The PDK used here is ASAP7 with modified .lib files: the timing, capacitance and power values were changed, while the .lef, .gds and wire RC files are unchanged. All results below are for the modified .lib, and differ from what the original PDK gives.

--- config.mk ---
export PLATFORM = asap7
export DESIGN_NAME = seg7_0_99
export DESIGN_NICKNAME = d
export VERILOG_FILES = /design/src/rtl/seg7_pkg.sv /design/src/rtl/bcd_to_seg7.sv /design/src/rtl/seg7_0_99.sv
export SDC_FILE = /design/constraint.sdc
export NUM_CORES = 1
export LEC_CHECK = 0
export BUFFER_PORTS_ARGS = -buffer_cell BUFx2_ASAP7_75t_R
export CAP_MARGIN = 20
export CORE_AREA = 1.5 1.5 5.6 5.8
export CORNER = TC
export CTS_BUF_LIST = BUFx16f_ASAP7_75t_R
export CTS_CLUSTER_DIAMETER = 10
export DETAILED_ROUTE_END_ITERATION = 12
export DIE_AREA = 0 0 7.1 7.3
export PLACE_DENSITY = 0.66
export RECOVER_POWER = 50
export SLEW_MARGIN = 20
export SYNTH_ARGS = -nofsm -noshare
export SYNTH_HDL_FRONTEND = slang
export SYNTH_SLANG_ARGS = --single-unit
export TC_NLDM_LIB_FILES = /design/modified/asap7sc7p5t_AO_RVT_TT_nldm_211120.lib /design/modified/asap7sc7p5t_INVBUF_RVT_TT_nldm_220122.lib /design/modified/asap7sc7p5t_OA_RVT_TT_nldm_211120.lib /design/modified/asap7sc7p5t_SIMPLE_RVT_TT_nldm_211120.lib /design/modified/asap7sc7p5t_SEQ_RVT_TT_nldm_220123.lib
export TNS_END_PERCENT = 100
--- constraint.sdc ---
# times in ps, capacitances in fF
create_clock -name clk -period 140 [get_ports clk]
set_input_delay 21 -clock clk [delete_from_list [all_inputs] [get_ports clk]]
set_output_delay 21 -clock clk [all_outputs]
set_load 0.5 [all_outputs]
--- src/rtl/seg7_pkg.sv ---
// Shared constants for the two-digit seven-segment display driver.
// Segment patterns are active-high and ordered {g,f,e,d,c,b,a}.
package seg7_pkg;

  typedef logic [6:0] seg_t;
  typedef logic [1:0] chan_t;

  localparam seg_t SEG_0     = 7'h3F;
  localparam seg_t SEG_1     = 7'h06;
  localparam seg_t SEG_2     = 7'h5B;
  localparam seg_t SEG_3     = 7'h4F;
  localparam seg_t SEG_4     = 7'h66;
  localparam seg_t SEG_5     = 7'h6D;
  localparam seg_t SEG_6     = 7'h7D;
  localparam seg_t SEG_7     = 7'h07;
  localparam seg_t SEG_8     = 7'h7F;
  localparam seg_t SEG_9     = 7'h6F;
  localparam seg_t SEG_DASH  = 7'h40;
  localparam seg_t SEG_BLANK = 7'h00;

  localparam chan_t CH_TENS  = 2'b10;
  localparam chan_t CH_UNITS = 2'b01;
  localparam chan_t AN_OFF   = 2'b00;

endpackage

--- src/rtl/bcd_to_seg7.sv ---
// Combinational BCD to seven-segment decoder, active-high segments.
// Values 10-15 are not valid BCD and show a dash.
module bcd_to_seg7
  import seg7_pkg::*;
(
  input  logic [3:0] i_bcd,
  output logic [6:0] o_seg
);

  // Decode one digit value to its segment pattern
  always_comb begin
    o_seg = SEG_DASH;
    case (i_bcd)
      4'd0:    o_seg = SEG_0;
      4'd1:    o_seg = SEG_1;
      4'd2:    o_seg = SEG_2;
      4'd3:    o_seg = SEG_3;
      4'd4:    o_seg = SEG_4;
      4'd5:    o_seg = SEG_5;
      4'd6:    o_seg = SEG_6;
      4'd7:    o_seg = SEG_7;
      4'd8:    o_seg = SEG_8;
      4'd9:    o_seg = SEG_9;
      default: o_seg = SEG_DASH;
    endcase
  end

endmodule

--- src/rtl/seg7_0_99.sv ---
// Registered two-digit (0-99) seven-segment driver. The external driver
// alternates disp_channel; this block decodes the selected digit, applies
// leading-zero blanking and output polarity, and registers seg/an.
module seg7_0_99
  import seg7_pkg::*;
#(
  parameter bit ACTIVE_LOW         = 1'b0,
  parameter bit BLANK_LEADING_ZERO = 1'b0
) (
  input  logic       clk,
  input  logic       rst,
  input  logic [3:0] bcd,
  input  logic [1:0] disp_channel,
  output logic [6:0] seg,
  output logic [1:0] an
);

  logic [6:0] w_seg_dec;
  logic [6:0] w_seg_hi;
  logic [1:0] w_an_hi;
  logic [6:0] w_seg_d;
  logic [1:0] w_an_d;
  logic [6:0] r_seg;
  logic [1:0] r_an;

  bcd_to_seg7 u_dec (
    .i_bcd (bcd),
    .o_seg (w_seg_dec)
  );

  // Select digit enable and segment pattern for the requested channel
  always_comb begin
    w_seg_hi = SEG_BLANK;
    w_an_hi  = AN_OFF;
    case (disp_channel)
      CH_TENS: begin
        w_an_hi  = CH_TENS;
        // Blanked tens digit keeps its enable so the display timing is unchanged
        w_seg_hi = (BLANK_LEADING_ZERO && (bcd == 4'd0)) ? SEG_BLANK : w_seg_dec;
      end
      CH_UNITS: begin
        w_an_hi  = CH_UNITS;
        w_seg_hi = w_seg_dec;
      end
      default: begin
        w_an_hi  = AN_OFF;
        w_seg_hi = SEG_BLANK;
      end
    endcase
  end

  // Polarity is the last stage before the registers, so it costs no latency
  always_comb begin
    w_seg_d = ACTIVE_LOW ? ~w_seg_hi : w_seg_hi;
    w_an_d  = ACTIVE_LOW ? ~w_an_hi  : w_an_hi;
  end

  // Output registers; reset loads the blank state in the selected polarity
  always_ff @(posedge clk) begin
    if (rst) begin
      r_seg <= ACTIVE_LOW ? ~SEG_BLANK : SEG_BLANK;
      r_an  <= ACTIVE_LOW ? ~AN_OFF : AN_OFF;
    end else begin
      r_seg <= w_seg_d;
      r_an  <= w_an_d;
    end
  end

  assign seg = r_seg;
  assign an  = r_an;

endmodule

--- asap7_excerpts/config.mk ---
# Some lines of asap7/config.mk
# A value set with ?= is a default, which the design's own settings replace.
export DONT_USE_CELLS          = *x1p*_ASAP7* *xp*_ASAP7*
export DONT_USE_CELLS          += SDF* ICG*
export PLACE_DENSITY ?= 0.60
export MIN_ROUTING_LAYER       ?= M2
export MIN_CLK_ROUTING_LAYER   ?= M4
export MAX_ROUTING_LAYER       ?= M7
--- asap7_excerpts/tech.lef ---
# Some lines of asap7/lef/asap7_tech_1x_201209.lef
LAYER M1
  TYPE ROUTING ;
  DIRECTION VERTICAL ;
  PITCH 0.036 ;
  WIDTH 0.018 ;
END M1
LAYER M2
  TYPE ROUTING ;
  DIRECTION HORIZONTAL ;
  WIDTH 0.018 ;
  PITCH 0.045 0.036 ;
END M2
LAYER M3
  TYPE ROUTING ;
  DIRECTION VERTICAL ;
  PITCH 0.036 ;
  WIDTH 0.018 ;
END M3
LAYER M4
  TYPE ROUTING ;
  DIRECTION HORIZONTAL ;
  PITCH 0.048 ;
  WIDTH 0.024 ;
END M4
LAYER M5
  TYPE ROUTING ;
  DIRECTION VERTICAL ;
  PITCH 0.048 ;
  WIDTH 0.024 ;
END M5
LAYER M6
  TYPE ROUTING ;
  DIRECTION HORIZONTAL ;
  PITCH 0.064 ;
  WIDTH 0.032 ;
END M6
LAYER M7
  TYPE ROUTING ;
  DIRECTION VERTICAL ;
  PITCH 0.064 ;
  WIDTH 0.032 ;
  TYPE ROUTING ;
  DIRECTION VERTICAL ;
END M7
# Some lines of asap7/lef/asap7sc7p5t_28_R_1x_220121a.lef
SITE asap7sc7p5t
  CLASS CORE ;
  SIZE 0.054 BY 0.270 ;
END asap7sc7p5t
--- asap7_excerpts/setRC.tcl ---
# Some lines of asap7/setRC.tcl
# kohm/um and fF/um, for estimates until the routed wires are extracted.
set_layer_rc -layer M2 -resistance 4.62311E-02 -capacitance 1.84542E-01
set_layer_rc -layer M3 -resistance 3.63251E-02 -capacitance 1.53955E-01
set_layer_rc -layer M4 -resistance 2.03083E-02 -capacitance 1.89434E-01
set_layer_rc -layer M5 -resistance 1.93005E-02 -capacitance 1.71593E-01
set_layer_rc -layer M6 -resistance 1.18619E-02 -capacitance 1.76146E-01
set_layer_rc -layer M7 -resistance 1.25311E-02 -capacitance 1.47030E-01
set_wire_rc -signal -resistance 3.23151E-02 -capacitance 1.73323E-01
set_wire_rc -clock -resistance 5.13971E-02 -capacitance 1.44549E-01
--- asap7_excerpts/modified/cells.lib ---
/* modified .lib: these are not the original PDK's values */
/* Excerpt of the modified library that the flow read. It holds, for a selection of cell families,
   the type with the most instances after synthesis of the first run. It also covers part of the
   worst setup path after synthesis of the first run. Some of that path's arcs have their delay
   table, with only the index points near the path's slews and loads. Further tables are examples,
   with their first few index points only. All files have the units and conditions of the first.
   Everything else is left out. */
/* /design/modified/asap7sc7p5t_AO_RVT_TT_nldm_211120.lib (modified) */
library (asap7sc7p5t_AO_RVT_TT_nldm_211120) {
  delay_model : table_lookup;
  capacitive_load_unit (1,ff);
  leakage_power_unit : "1pW";
  time_unit : "1ps";
  voltage_unit : "1V";
  nom_voltage : 0.7;
  lu_table_template (delay_template_7x7_x1) {
    variable_1 : input_net_transition;
    variable_2 : total_output_net_capacitance;
  }
  cell (AO21x1_ASAP7_75t_R) {
    area : 0.08748;
    leakage_power () {
      value : 72.7998;
    }
    pin (Y) {
      direction : output;
      function : "(A1 * A2) + (B)";
      max_capacitance : 46.08;
      timing () {
        related_pin : "A1";
        timing_sense : positive_unate;
        timing_type : combinational;
        cell_rise (delay_template_7x7_x1) {
          index_1 ("10, 20");
          index_2 ("0.72, 1.44");
          values ( \
            "12.5627, 14.8737", \
            "14.0005, 16.3139" \
          );
        }
      }
    }
    pin (A1) {
      direction : input;
      capacitance : 0.700592;
      rise_capacitance : 0.700592;
      fall_capacitance : 0.689824;
    }
    pin (A2) {
      direction : input;
      capacitance : 0.718225;
      rise_capacitance : 0.718225;
      fall_capacitance : 0.717709;
    }
    pin (B) {
      direction : input;
      capacitance : 0.719129;
      rise_capacitance : 0.711283;
      fall_capacitance : 0.719129;
    }
  }
}
/* /design/modified/asap7sc7p5t_INVBUF_RVT_TT_nldm_220122.lib (modified) */
library (asap7sc7p5t_INVBUF_RVT_TT_nldm_211120) {
  lu_table_template (delay_template_7x7_x1) {
    variable_1 : input_net_transition;
    variable_2 : total_output_net_capacitance;
  }
  power_lut_template (power_template_7x7_x1) {
    variable_1 : input_transition_time;
    variable_2 : total_output_net_capacitance;
  }
  cell (BUFx3_ASAP7_75t_R) {
    area : 0.08748;
    pin (Y) {
      direction : output;
      function : "A";
      max_capacitance : 92.16;
      timing () {
        related_pin : "A";
        timing_sense : positive_unate;
        timing_type : combinational;
        cell_rise (delay_template_7x7_x1) {
          index_1 ("5, 10");
          index_2 ("2.88, 5.76, 11.52, 23.04");
          values ( \
            "11.7104, 14.4964, 19.6945, 29.8404", \
            "12.872, 15.6564, 20.8604, 30.9989" \
          );
        }
      }
    }
    pin (A) {
      direction : input;
      capacitance : 0.7681;
      rise_capacitance : 0.7681;
      fall_capacitance : 0.768071;
    }
  }
  cell (BUFx6f_ASAP7_75t_R) {
    area : 0.1458;
    leakage_power () {
      value : 188.265;
    }
    pin (Y) {
      direction : output;
      function : "A";
      max_capacitance : 184.32;
    }
    pin (A) {
      direction : input;
      capacitance : 1.4675;
      rise_capacitance : 1.46606;
      fall_capacitance : 1.4675;
    }
  }
  cell (INVx1_ASAP7_75t_R) {
    area : 0.04374;
    leakage_power () {
      value : 32.23;
    }
    pin (Y) {
      direction : output;
      function : "!A";
      max_capacitance : 46.08;
      timing () {
        related_pin : "A";
        timing_sense : negative_unate;
        timing_type : combinational;
        cell_rise (delay_template_7x7_x1) {
          index_1 ("5, 10");
          index_2 ("0.72, 1.44");
          values ( \
            "4.90408, 6.98729", \
            "6.17655, 8.24729" \
          );
        }
      }
      internal_power () {
        related_pin : "A";
        rise_power (power_template_7x7_x1) {
          index_1 ("5, 10, 20");
          index_2 ("0.72, 1.44");
          values ( \
            "0.113066, 0.116024", \
            "0.1081, 0.110891", \
            "0.106359, 0.108124" \
          );
        }
      }
    }
    pin (A) {
      direction : input;
      capacitance : 0.855501;
      rise_capacitance : 0.855501;
      fall_capacitance : 0.855113;
    }
  }
}
/* /design/modified/asap7sc7p5t_OA_RVT_TT_nldm_211120.lib (modified) */
library (asap7sc7p5t_OA_RVT_TT_nldm_211120) {
  lu_table_template (delay_template_7x7_x1) {
    variable_1 : input_net_transition;
    variable_2 : total_output_net_capacitance;
  }
  power_lut_template (power_template_7x7_x1) {
    variable_1 : input_transition_time;
    variable_2 : total_output_net_capacitance;
  }
  cell (OA21x2_ASAP7_75t_R) {
    area : 0.10206;
    leakage_power () {
      value : 158.262;
    }
    pin (Y) {
      direction : output;
      function : "(A1 * B) + (A2 * B)";
      max_capacitance : 92.16;
      timing () {
        related_pin : "A1";
        timing_sense : positive_unate;
        timing_type : combinational;
        cell_rise (delay_template_7x7_x1) {
          index_1 ("5, 10, 20");
          index_2 ("1.44, 2.88, 5.76");
          values ( \
            "20.8246, 24.4656, 30.7851", \
            "22.3261, 25.9646, 32.2764", \
            "25.5943, 29.1776, 35.5004" \
          );
        }
      }
      internal_power () {
        related_pin : "B";
        when : "(!A1 * A2)";
        rise_power (power_template_7x7_x1) {
          index_1 ("5, 10");
          index_2 ("1.44, 2.88, 5.76");
          values ( \
            "0.121859, 0.127747, 0.133722", \
            "0.119261, 0.124972, 0.131099" \
          );
        }
      }
    }
    pin (A1) {
      direction : input;
      capacitance : 0.560231;
      rise_capacitance : 0.552616;
      fall_capacitance : 0.560231;
    }
    pin (A2) {
      direction : input;
      capacitance : 0.59074;
      rise_capacitance : 0.589763;
      fall_capacitance : 0.59074;
    }
    pin (B) {
      direction : input;
      capacitance : 0.578381;
      rise_capacitance : 0.578381;
      fall_capacitance : 0.570762;
    }
  }
}
/* /design/modified/asap7sc7p5t_SIMPLE_RVT_TT_nldm_211120.lib (modified) */
library (asap7sc7p5t_SIMPLE_RVT_TT_nldm_211120) {
  lu_table_template (delay_template_7x7_x1) {
    variable_1 : input_net_transition;
    variable_2 : total_output_net_capacitance;
  }
  cell (AND3x1_ASAP7_75t_R) {
    area : 0.08748;
    leakage_power () {
      value : 52.3952;
    }
    pin (Y) {
      direction : output;
      function : "(A * B * C)";
      max_capacitance : 46.08;
    }
    pin (A) {
      direction : input;
      capacitance : 0.542575;
      rise_capacitance : 0.541974;
      fall_capacitance : 0.542575;
    }
    pin (B) {
      direction : input;
      capacitance : 0.508774;
      rise_capacitance : 0.508774;
      fall_capacitance : 0.497813;
    }
    pin (C) {
      direction : input;
      capacitance : 0.508107;
      rise_capacitance : 0.508107;
      fall_capacitance : 0.496135;
    }
  }
  cell (AND4x2_ASAP7_75t_R) {
    area : 0.11664;
    pin (Y) {
      direction : output;
      function : "(A * B * C * D)";
      max_capacitance : 92.16;
      timing () {
        related_pin : "D";
        timing_sense : positive_unate;
        timing_type : combinational;
        cell_rise (delay_template_7x7_x1) {
          index_1 ("5, 10");
          index_2 ("1.44, 2.88");
          values ( \
            "25.4539, 28.8104", \
            "26.1261, 29.4838" \
          );
        }
      }
    }
    pin (A) {
      direction : input;
      capacitance : 0.546574;
      rise_capacitance : 0.545683;
      fall_capacitance : 0.546574;
    }
    pin (B) {
      direction : input;
      capacitance : 0.507063;
      rise_capacitance : 0.507063;
      fall_capacitance : 0.497004;
    }
    pin (C) {
      direction : input;
      capacitance : 0.504788;
      rise_capacitance : 0.504788;
      fall_capacitance : 0.493519;
    }
    pin (D) {
      direction : input;
      capacitance : 0.520551;
      rise_capacitance : 0.520551;
      fall_capacitance : 0.508878;
    }
  }
  cell (NAND2x1_ASAP7_75t_R) {
    area : 0.08748;
    leakage_power () {
      value : 69.339;
    }
    pin (Y) {
      direction : output;
      function : "(!A) + (!B)";
      max_capacitance : 46.08;
      timing () {
        related_pin : "A";
        timing_sense : negative_unate;
        timing_type : combinational;
        cell_rise (delay_template_7x7_x1) {
          index_1 ("5, 10, 20");
          index_2 ("0.72, 1.44");
          values ( \
            "10.0658, 12.9411", \
            "11.7297, 14.6994", \
            "15.2782, 18.1919" \
          );
        }
      }
    }
    pin (A) {
      direction : input;
      capacitance : 1.109;
      rise_capacitance : 1.109;
      fall_capacitance : 1.06845;
    }
    pin (B) {
      direction : input;
      capacitance : 1.10917;
      rise_capacitance : 1.1075;
      fall_capacitance : 1.10917;
    }
  }
  cell (NOR2x1_ASAP7_75t_R) {
    area : 0.08748;
    leakage_power () {
      value : 44.3139;
    }
    pin (Y) {
      direction : output;
      function : "(!A * !B)";
      max_capacitance : 46.08;
      timing () {
        related_pin : "A";
        timing_sense : negative_unate;
        timing_type : combinational;
        cell_rise (delay_template_7x7_x1) {
          index_1 ("5, 10, 20");
          index_2 ("0.72, 1.44");
          values ( \
            "6.64724, 8.65669", \
            "7.72415, 9.74946", \
            "9.43397, 11.6876" \
          );
        }
      }
    }
    pin (A) {
      direction : input;
      capacitance : 1.39189;
      rise_capacitance : 1.3396;
      fall_capacitance : 1.39189;
    }
    pin (B) {
      direction : input;
      capacitance : 1.41388;
      rise_capacitance : 1.41388;
      fall_capacitance : 1.41045;
    }
  }
  cell (OR3x1_ASAP7_75t_R) {
    area : 0.08748;
    leakage_power () {
      value : 88.9079;
    }
    pin (Y) {
      direction : output;
      function : "(A) + (B) + (C)";
      max_capacitance : 46.08;
      timing () {
        related_pin : "B";
        timing_sense : positive_unate;
        timing_type : combinational;
        cell_rise (delay_template_7x7_x1) {
          index_1 ("10, 20");
          index_2 ("0.72, 1.44");
          values ( \
            "15.4084, 18.4463", \
            "18.4104, 21.4694" \
          );
        }
      }
    }
    pin (A) {
      direction : input;
      capacitance : 0.544188;
      rise_capacitance : 0.544188;
      fall_capacitance : 0.542259;
    }
    pin (B) {
      direction : input;
      capacitance : 0.508817;
      rise_capacitance : 0.498404;
      fall_capacitance : 0.508817;
    }
    pin (C) {
      direction : input;
      capacitance : 0.50908;
      rise_capacitance : 0.497695;
      fall_capacitance : 0.50908;
    }
  }
  cell (XOR2x2_ASAP7_75t_R) {
    area : 0.16038;
    leakage_power () {
      value : 150.756;
    }
    pin (Y) {
      direction : output;
      function : "(A * !B) + (!A * B)";
      max_capacitance : 92.16;
      timing () {
        related_pin : "A";
        timing_sense : positive_unate;
        timing_type : combinational;
        when : "!B";
        cell_rise (delay_template_7x7_x1) {
          index_1 ("5, 10, 20");
          index_2 ("1.44, 2.88");
          values ( \
            "12.5425, 14.6697", \
            "13.1994, 15.3251", \
            "14.4173, 16.533" \
          );
        }
      }
    }
    pin (A) {
      direction : input;
      capacitance : 1.30759;
      rise_capacitance : 1.19159;
      fall_capacitance : 1.30759;
    }
    pin (B) {
      direction : input;
      capacitance : 1.38028;
      rise_capacitance : 1.38028;
      fall_capacitance : 1.36936;
    }
  }
}
/* /design/modified/asap7sc7p5t_SEQ_RVT_TT_nldm_220123.lib (modified) */
library (asap7sc7p5t_SEQ_RVT_TT_nldm_220123) {
  lu_table_template (delay_template_7x7) {
    variable_1 : input_net_transition;
    variable_2 : total_output_net_capacitance;
  }
  power_lut_template (passive_power_template_7x1) {
    variable_1 : input_transition_time;
  }
  cell (DFFHQNx1_ASAP7_75t_R) {
    area : 0.2916;
    leakage_power () {
      value : 117.166;
    }
    pin (QN) {
      direction : output;
      function : "IQN";
      max_capacitance : 46.08;
      timing () {
        related_pin : "CLK";
        timing_sense : non_unate;
        timing_type : rising_edge;
        cell_rise (delay_template_7x7) {
          index_1 ("5, 10, 20");
          index_2 ("0.72, 1.44, 2.88");
          values ( \
            "40.7905, 45.0299, 51.9346", \
            "42.2918, 46.536, 53.4422", \
            "45.1266, 49.372, 56.2773" \
          );
        }
      }
    }
    pin (CLK) {
      direction : input;
      capacitance : 0.465241;
      rise_capacitance : 0.464978;
      fall_capacitance : 0.465241;
      internal_power () {
        when : "(!D * !QN)";
        fall_power (passive_power_template_7x1) {
          index_1 ("5, 10");
          values ( \
            "0.476285, 0.473436" \
          );
        }
      }
    }
    pin (D) {
      direction : input;
      capacitance : 0.547646;
      rise_capacitance : 0.547646;
      fall_capacitance : 0.544592;
    }
    ff (IQN,IQNN) {
      clocked_on : "CLK";
      next_state : "!D";
    }
  }
}
(results with the modified .lib)
### Cells and area after synthesis of the first run, for the excerpt's cell types

Instances and area:

| cell | count | total area (um^2) |
|---|---|---|
| INVx1 | 14 | 0.612 |
| DFFHQNx1 | 9 | 2.624 |
| OA21x2 | 8 | 0.816 |
| AND3x1 | 3 | 0.262 |
| AO21x1 | 3 | 0.262 |
| BUFx6f | 2 | 0.292 |
| NAND2x1 | 2 | 0.175 |
| XOR2x2 | 1 | 0.160 |
| AND4x2 | 1 | 0.117 |
| BUFx3 | 1 | 0.087 |
| NOR2x1 | 1 | 0.087 |
| OR3x1 | 1 | 0.087 |
| other types (7) | 8 | 0.860 |
| all cells | 54 | 6.444 |

### Worst setup path after synthesis of the first run, arc by arc

No wires, ideal clock.

| start of the path | value |
|---|---|
| path kind | input to register |
| input arrival | 21.0 ps |

Arc by arc:

| cell | timing arc | edge in and out | input slew (ps) | fanout | load (fF) | arc delay (ps) |
|---|---|---|---|---|---|---|
| BUFx3 | A to Y | rise to rise | 0.0 | 8 | 6.45 | 14.0 |
| OR3x1 | B to Y | rise to rise | 15.2 | 2 | 1.21 | 19.0 |
| AO21x1 | A1 to Y | rise to rise | 13.8 | 1 | 0.52 | 12.5 |
| AND4x2 | D to Y | rise to rise | 6.6 | 1 | 0.55 | 23.6 |

| at the end point | value |
|---|---|
| arrival time | 90.0 ps |
| required time | 124.1 ps |
| path slack | 34.0 ps |

(results with the modified .lib)
==> flow_summary_export.csv, run 1 <==
group,metric,value,unit
floorplanning,start_util,39.3,%
worst_setup_path,slowest_stage,"DFFHQNx1",
worst_setup_path,critPathCaptureType,"primary output",
min_path,holdCritPathClass,"input pin to flip-flop",
global_routing,grt_pass1_vias,402,
timing,fin_crit_sh,74.0,%
final_layout,nets,80,
synth,synth.most_common_cell,"INVx1",
worst_setup_path,worstPathCellList,"INVx1 -> BUFx2",
routing,wl_m4,10,um
floorplanning,die_w,7.10,um
floorplanning,die_h,7.30,um
power_and_ir_drop,pwr-share-clk,66.1,%
power_and_ir_drop,p_per_area,33600,nW/um^2
min_path,hold_path_end,"an[0]$_SDFF_PP0_",
worst_setup_path,worstPathArrival,83,ps
routing,drt-m2-wl,38,um
synth,synth_nets,62,
synth,synth_largest_area_cell,"DFFHQNx1",
power_and_ir_drop,swShare,19.1,%
timing,setup-tns-final,0,ps
routing,wl_m3,30,um
clock_tree,root_buffer,"BUFx16f",
worst_setup_path,start_kind,"flip-flop",
timing,hold_viol_final,0,
floorplanning,rows,15,
final_layout,final_layout_size_suffix_gt1_share,45.1,%
synth,avgSynthCellArea,0.119,um^2
worst_setup_path,cpLargestDelayFamily,"flip-flops",
placement,gp_congestion,0.473,
synth,syn-cell-area,6.44,um^2
clock_tree,clock_path_buffers,2,
timing,max_freq,9660,MHz
worst_setup_path,critPathKind,"flip-flop to primary output",
timing,min_period,104,ps
final_layout,area_growth,41.2,%
worst_setup_path,critPathMaxFanout,1,
routing,initialDrtViolationCount,9,
synth,yosys_warnings,1,
synth,synthTopCellsByArea,"DFFHQNx1, OA21x2, INVx1",
power_and_ir_drop,power.combinational.fraction,10.8,%
flow_run,maxCapViolCount,0,
synth,synthArstFlopShare,0,%
floorplanning,die_area,51.8,um^2
clock_tree,clk_pin_slew,5,ps
clock_tree,clkSinkCount,9,
power_and_ir_drop,power_frac_seq,23.0,%
clock_tree,cts_made_buffers,3,
global_routing,grt_pass1_wl,148,um
placement,place_area,8.11,um^2
synth,ys_seq_area_share,40.7,%
routing,avgViaCountPerCell,4.33,
clock_tree,cts_setup_buffers,0,
global_routing,grt_util_all_layers,2.41,%
synth,syn_inst,54,
final_layout,fin_area,9.10,um^2
worst_setup_path,cp.required,119,ps
min_path,hp-start,"disp_channel[0]",
power_and_ir_drop,p_int,0.247,mW
timing,slew_viol_final,0,
status,status,"finished, final reports clean",
power_and_ir_drop,switchingPower,0.0583,mW
routing,ant_nets,0,
placement,place_hpwl,78.9,um
clock_tree,hold_buffers,0,
synth,netlist_top_cells_count,"INVx1, DFFHQNx1, OA21x2, AND3x1, AO21x1",
global_routing,gr-total-overflow,0,
routing,finalWirelength,89,um
routing,dr.pass1.iters,2,
synth,ys.flop_type,"DFFHQNx1",
power_and_ir_drop,power.leakage,4.47,nW
routing,detail_route.drc_violations,0,
timing,slew-limit-headroom,90.1,%
synth,yosys_register_bits,9,
routing,wl_per_cell,0.881,um
timing,setup_violations,0,
routing,vias,437,
floorplanning,io_pins,17,
timing,rsz0062_at_grt,"no",
synth,netlist.area_leader.share,40.7,%
global_routing,grt_max_degree,10,
timing,tightestPinTransition,31.8,ps
power_and_ir_drop,ir_worst_vdd,0.0118,V
worst_setup_path,critPathMaxStageDelay,42,ps
min_path,hold_depth,2,
clock_tree,post_cts_resized,0,
floorplanning,core_region_area,16.4,um^2
clock_tree,cts_tree,"done",
placement,io_buffers,16,
clock_tree,cts_max_level,1,
final_layout,antenna_cells,0,
synth,synth_cell_types,19,
worst_setup_path,worst-path-buf-inv,2,
[routing by layer]
| layer | global-route usage (%) | vias up | part of all wire (%) |
|---|---|---|---|
| M1 | - | 200 | - |
| M2 | 4.78 | 203 | 43 |
| M3 | 3.09 | 25 | 34 |
| M4 | 1.54 | 9 | 11 |
| M5 | 2.88 | 0 | 11 |
| M6 | 0 | 0 | 0 |
| M7 | 0 | - | 0 |
[how the worst max path moves through the flow]
| stage | start | to | slack (ps) | cells after the start |
|---|---|---|---|---|
| global placement | bcd[0] | seg[3]$_SDFF_PP0_ | 20 | 5 |
| global route | seg[2]$_SDFF_PP0_ | seg[2] | 33 | 2 |
| floorplan | bcd[3] | seg[3]$_SDFF_PP0_ | 34 | 4 |
| finish | seg[2]$_SDFF_PP0_ | seg[2] | 36 | 2 |
| CTS | seg[6]$_SDFF_PP0_ | seg[6] | 36 | 2 |
| detailed placement | bcd[0] | seg[3]$_SDFF_PP0_ | 21 | 5 |
[sequential cells by signal (all words and copies together), names as in the netlist]
name / count
seg: 7
an: 2
[cell type report]
cell class              instances  area [um^2]
repair buffers                 16         1.17
flip-flops and latches          9         2.62
inverters                      15        0.656
clock buffers                   3        0.962
fillers                        89         7.30
well taps                      30        0.875
multi-input cells              27         2.77
clock inverters                 1       0.0437
[cell usage in the layout, fill, tap and decap left out]
cell      Yosys  routed
AO21x1        3       3
OR3x1         1       1
OAI21x1       1       1
DFFHQNx1      9       9
AND2x2        2       2
AND4x2        1       1
XOR2x2        1       1
BUFx16f       0       3
OA21x2        8       8
BUFx2         0      16
NOR2x1        1       1
AND3x1        3       3
AOI21x1       1       1
AND2x4        1       1
AND4x1        1       1
NAND2x1       2       2
OAI22x1       1       1
INVx1        14      16
[power groups by stage]
stage          clock network, mW  logic (mW)  registers (mW)
4_1_cts                    0.204      0.0338          0.0704
2_1_floorplan                  0      0.0254          0.0711
3_5_place_dp                   0      0.0338          0.0711
3_3_place_gp                   0      0.0336          0.0711
6_report                   0.202      0.0331          0.0704
5_1_grt                    0.209      0.0352          0.0705
[kinds of logic (layout without fill, tap and decap cells)]
family / Yosys count / count (layout) / share of synthesized area (%)
AND/OR/NAND/NOR: 12 / 12 / 17.9
buffers and inverters: 18 / 35 / 16.3
flip-flops: 9 / 9 / 40.7
XOR/XNOR: 1 / 1 / 2.49
AO/OA/AOI/OAI: 14 / 14 / 22.6
[through the flow]
step / utilization [%] / instances / worst slack, ps / hold WS, ps / total power, mW
after floorplan: - / 54 / 34.0 / 20.5 / 0.0965
after global placement: 49.4 / 97 / 20.2 / 34.8 / 0.105
after detailed placement: 49.4 / 97 / 20.8 / 35.1 / 0.105
after CTS: 55.6 / 101 / 35.9 / 10.9 / 0.308
after global routing: 55.5 / 101 / 33.1 / 10.7 / 0.314
final: 55.5 / 101 / 36.4 / 11.0 / 0.306
(Power assumes the default switching activity.)
==> run 2, diff against run 1 <==
Clock period 140 ps to 100 ps, I/O delays scaled along.
(results with the modified .lib)
==> flow_summary_export.csv, run 2 (synthesized netlist as in run 1, its figures left out) <==
group,metric,value,unit
worst_setup_path,cp.required,85,ps
placement,place_hpwl,92,um
clock_tree,clock_path_buffers,2,
timing,tightestPinTransition,26.3,ps
clock_tree,hold_buffers,0,
clock_tree,root_buffer,"BUFx16f",
final_layout,final_layout_size_suffix_gt1_share,53.8,%
routing,detail_route.drc_violations,0,
power_and_ir_drop,power.leakage,4.98,nW
routing,dr.pass1.iters,2,
min_path,hold_depth,3,
worst_setup_path,start_kind,"flip-flop",
placement,dp_cells,106,
power_and_ir_drop,p_per_area,44500,nW/um^2
global_routing,grt_pass1_vias,426,
floorplanning,rows,15,
routing,avgViaCountPerCell,4.15,
timing,setup-tns-final,0,ps
worst_setup_path,critPathKind,"flip-flop to primary output",
routing,initialDrtViolationCount,3,
floorplanning,io_pins,17,
global_routing,grt_pass1_wl,167,um
final_layout,final_common_cell,"BUFx2",
routing,drt-m2-wl,41,um
floorplanning,die_area,51.8,um^2
final_layout,largest_reg_flops,7,
timing,setup_violations,0,
global_routing,grt_util_all_layers,2.55,%
global_routing,gr-total-overflow,0,
clock_tree,clkSinkCount,9,
placement,io_buffers,16,
floorplanning,die_w,7.10,um
min_path,holdCritPathClass,"input pin to flip-flop",
min_path,hp-start,"rst",
floorplanning,start_util,39.3,%
final_layout,final_cells,110,
timing,max_freq,10200,MHz
global_routing,grt_max_degree,10,
routing,finalWirelength,101,um
timing,min_period,98.5,ps
worst_setup_path,worstPathArrival,83,ps
final_layout,area_growth,54.1,%
timing,slew-limit-headroom,91.8,%
final_layout,nets,89,
clock_tree,cts_made_buffers,3,
timing,rsz0062_at_grt,"yes",
worst_setup_path,critPathCaptureType,"primary output",
final_layout,nFillCells,102,
floorplanning,core_region_area,16.4,um^2
worst_setup_path,critPathMaxFanout,1,
floorplanning,die_h,7.30,um
routing,wl_per_cell,0.918,um
timing,hold_viol_final,0,
final_layout,antenna_cells,0,
routing,ant_nets,0,
routing,wl_m3,42,um
timing,fin_crit_sh,98.5,%
clock_tree,clk_pin_slew,5,ps
clock_tree,cts_setup_buffers,0,
flow_run,maxCapViolCount,0,
min_path,hold_path_end,"an[1]$_SDFF_PP0_",
clock_tree,cts_tree,"done",
routing,vias,456,
clock_tree,cts_max_level,1,
final_layout,final_util,60.5,%
status,status,"finished, final reports clean",
routing,wl_m4,9,um
placement,gp_congestion,0.476,
final_layout,layout_common_cells,"BUFx2, INVx1, BUFx3",
timing,slew_viol_final,0,
power_and_ir_drop,ir_worst_vdd,0.0193,V
run 2: worst max path at each step:
stage | from | endpoint | slack [ps] | cells after the start
2_1_floorplan | bcd[3] | seg[3]$_SDFF_PP0_ | 0.04 | 4
3_3_place_gp | bcd[2] | seg[3]$_SDFF_PP0_ | -9 | 4
3_5_place_dp | bcd[0] | seg[3]$_SDFF_PP0_ | -10 | 5
4_1_cts | seg[3]$_SDFF_PP0_ | seg[3] | -0.4 | 2
5_1_grt | seg[3]$_SDFF_PP0_ | seg[3] | -4 | 2
6_report | seg[3]$_SDFF_PP0_ | seg[3] | 2 | 2
run 2: stage by stage:
step                worst slack, ps  area (um^2)  power, mW  hold slack (ps)
global route                  -4.12         9.93      0.451             8.14
floorplan                    0.0385         6.44      0.135             14.5
finish                         1.54         9.93      0.442             8.69
global placement              -8.76         8.89      0.156             31.9
CTS                          -0.374         9.93      0.445             8.32
detailed placement            -10.5         8.89      0.156             32.4
run 2: power breakdown:
part	internal [mW]	switching (mW)
Combinational	0.0315	0.0246
Clock	0.227	0.0605
Sequential	0.0966	0.00206
run 2: layer usage:
layer / vias to the layer above / share of wire [%] / track usage (%)
M1: 218 / - / -
M2: 213 / 41 / 4.77
M3: 19 / 42 / 4.54
M4: 6 / 8.9 / 1.62
M5: 0 / 6.9 / 1.70
M6: 0 / 0 / 0
M7: - / 0 / 0
run 2: final cells by class:
class | instances | area (um^2) | share of cell area (%)
clock inverter | 1 | 0.0583 | 0.587
tap | 30 | 0.875 | 8.81
multi-input combinational | 27 | 2.77 | 27.9
clock buffer | 3 | 0.962 | 9.69
sequential | 9 | 2.62 | 26.4
inverter | 15 | 0.671 | 6.75
timing repair buffer | 25 | 1.97 | 19.8
run 2: what timing repair did:
action                                 in CTS  in global routing
setup endpoints to repair                   1                  4
resized for setup                           1                  3
endpoints found under the hold margin       0                  0
run 2: worst max-delay path: stages, from the launching register on:
cell and delay (ps):
DFFHQNx1 42, INVx1 7, BUFx3 11
==> run 3, diff against run 2 <==
Settings changed: CAP_MARGIN 20 to 10, PLACE_DENSITY 0.66 to 0.65.
(results with the modified .lib)
==> flow_summary_export.csv, run 3 (synthesized netlist as in run 1, its figures left out) <==
group,metric,value,unit
clock_tree,cts_tree,"done",
global_routing,grt_util_all_layers,2.73,%
power_and_ir_drop,power,0.441,mW
floorplanning,core_region_area,16.4,um^2
power_and_ir_drop,ir_worst_vdd,0.0157,V
routing,wl_m4,10,um
routing,drt-m2-wl,38,um
final_layout,final_cells,112,
final_layout,nets,91,
routing,dr.pass1.iters,2,
floorplanning,die_h,7.30,um
final_layout,layout_common_cells,"INVx1, BUFx2, BUFx3",
worst_setup_path,cp.required,85,ps
floorplanning,start_util,39.3,%
floorplanning,io_pins,17,
final_layout,antenna_cells,0,
routing,avgViaCountPerCell,4.14,
timing,slew-limit-headroom,91.8,%
routing,detail_route.drc_violations,0,
floorplanning,rows,15,
routing,vias,464,
clock_tree,cts_made_buffers,3,
placement,pre_cts_slack,-10.5,ps
final_layout,nFillCells,104,
final_layout,final_layout_size_suffix_gt1_share,53.7,%
clock_tree,clock_path_buffers,2,
worst_setup_path,critPathKind,"flip-flop to primary output",
timing,max_freq,10300,MHz
worst_setup_path,slowest_stage,"DFFHQNx1",
timing,tightestPinTransition,26.1,ps
routing,finalWirelength,98,um
min_path,holdCritPathClass,"input pin to flip-flop",
clock_tree,clk_pin_slew,5,ps
routing,initialDrtViolationCount,6,
floorplanning,die_area,51.8,um^2
placement,place_hpwl,92.4,um
worst_setup_path,critPathCaptureType,"primary output",
global_routing,grt_pass1_vias,459,
placement,io_buffers,16,
worst_setup_path,critPathMaxFanout,1,
timing,hold_viol_final,0,
flow_run,maxCapViolCount,0,
worst_setup_path,worstPathCellList,"INVx1 -> BUFx2",
worst_setup_path,start_kind,"flip-flop",
global_routing,grt_max_degree,10,
worst_setup_path,worst-path-buf-inv,2,
timing,hold_slack,8.24,ps
clock_tree,cts_max_level,1,
timing,fin_crit_sh,97.3,%
placement,dp_cells,108,
final_layout,regArea,2.62,um^2
power_and_ir_drop,p_per_area,43500,nW/um^2
global_routing,gr-total-overflow,0,
worst_setup_path,worstPathArrival,82,ps
worst_setup_path,critPathMaxStageDelay,42,ps
floorplanning,die_w,7.10,um
clock_tree,clkSinkCount,9,
timing,setup_violations,0,
final_layout,multi_input_comb_area,2.77,um^2
final_layout,area_growth,57.5,%
final_layout,largest_reg_flops,7,
clock_tree,root_buffer,"BUFx16f",
clock_tree,cts_setup_buffers,0,
worst_setup_path,cp-startpoint,"seg[4]$_SDFF_PP0_",
timing,setup-tns-final,0,ps
power_and_ir_drop,power.leakage,5.10,nW
timing,setup_slack,2.68,ps
placement,gp_congestion,0.484,
routing,wl_m3,40,um
global_routing,grt_pass1_wl,175,um
min_path,hp-start,"rst",
timing,min_period,97.3,ps
routing,wl_per_cell,0.875,um
timing,slew_viol_final,0,
routing,ant_nets,0,
status,status,"finished, final reports clean",
timing,rsz0062_at_grt,"yes",
worst_setup_path,cpLargestDelayFamily,"flip-flops",
[run 3: what timing repair did]
item                                   CTS  global route
resized for setup                        0             4
endpoints found under the hold margin    0             0
setup endpoints to repair                0             4
hold buffers                             0             0
[run 3: final timing paths]
check	slack [ps]	cells after the start	end
setup / recovery	3	2	seg[4]
hold / removal	8	3	an[1]$_SDFF_PP0_
[run 3: area by class of cell]
type / instances / share of cell area, %
clock inverter: 1 / 0.431
multi-input combinational: 27 / 27.3
clock buffer: 3 / 9.48
tap: 30 / 8.62
timing repair buffer: 27 / 21.7
inverter: 15 / 6.61
sequential: 9 / 25.9
[run 3: through the flow]
stage,area (um^2),utilization [%]
6_report,10.1,61.9
5_1_grt,10.1,61.9
4_1_cts,10.1,61.8
3_5_place_dp,9.13,55.6
3_3_place_gp,9.13,55.6
2_1_floorplan,6.44,-
[run 3: worst min-delay path, cell delays in order]
cell and delay (ps):
BUFx2 9, INVx1 6, AND3x1 11
[run 3: layer usage]
layer  global-route usage (%)  part of all wire (%)
M7                          0                     0
M4                       1.62                    10
M6                          0                     0
M3                       4.67                    41
M5                       2.37                   8.2
M2                       4.98                    39
[run 3: report_power, final]
group | internal, mW | total (mW) | leakage [nW] | switching (mW)
Clock | 0.226 | 0.284 | 0.722 | 0.0579
Combinational | 0.0339 | 0.0590 | 3.35 | 0.0251
Sequential | 0.0966 | 0.0986 | 1.03 | 0.00200
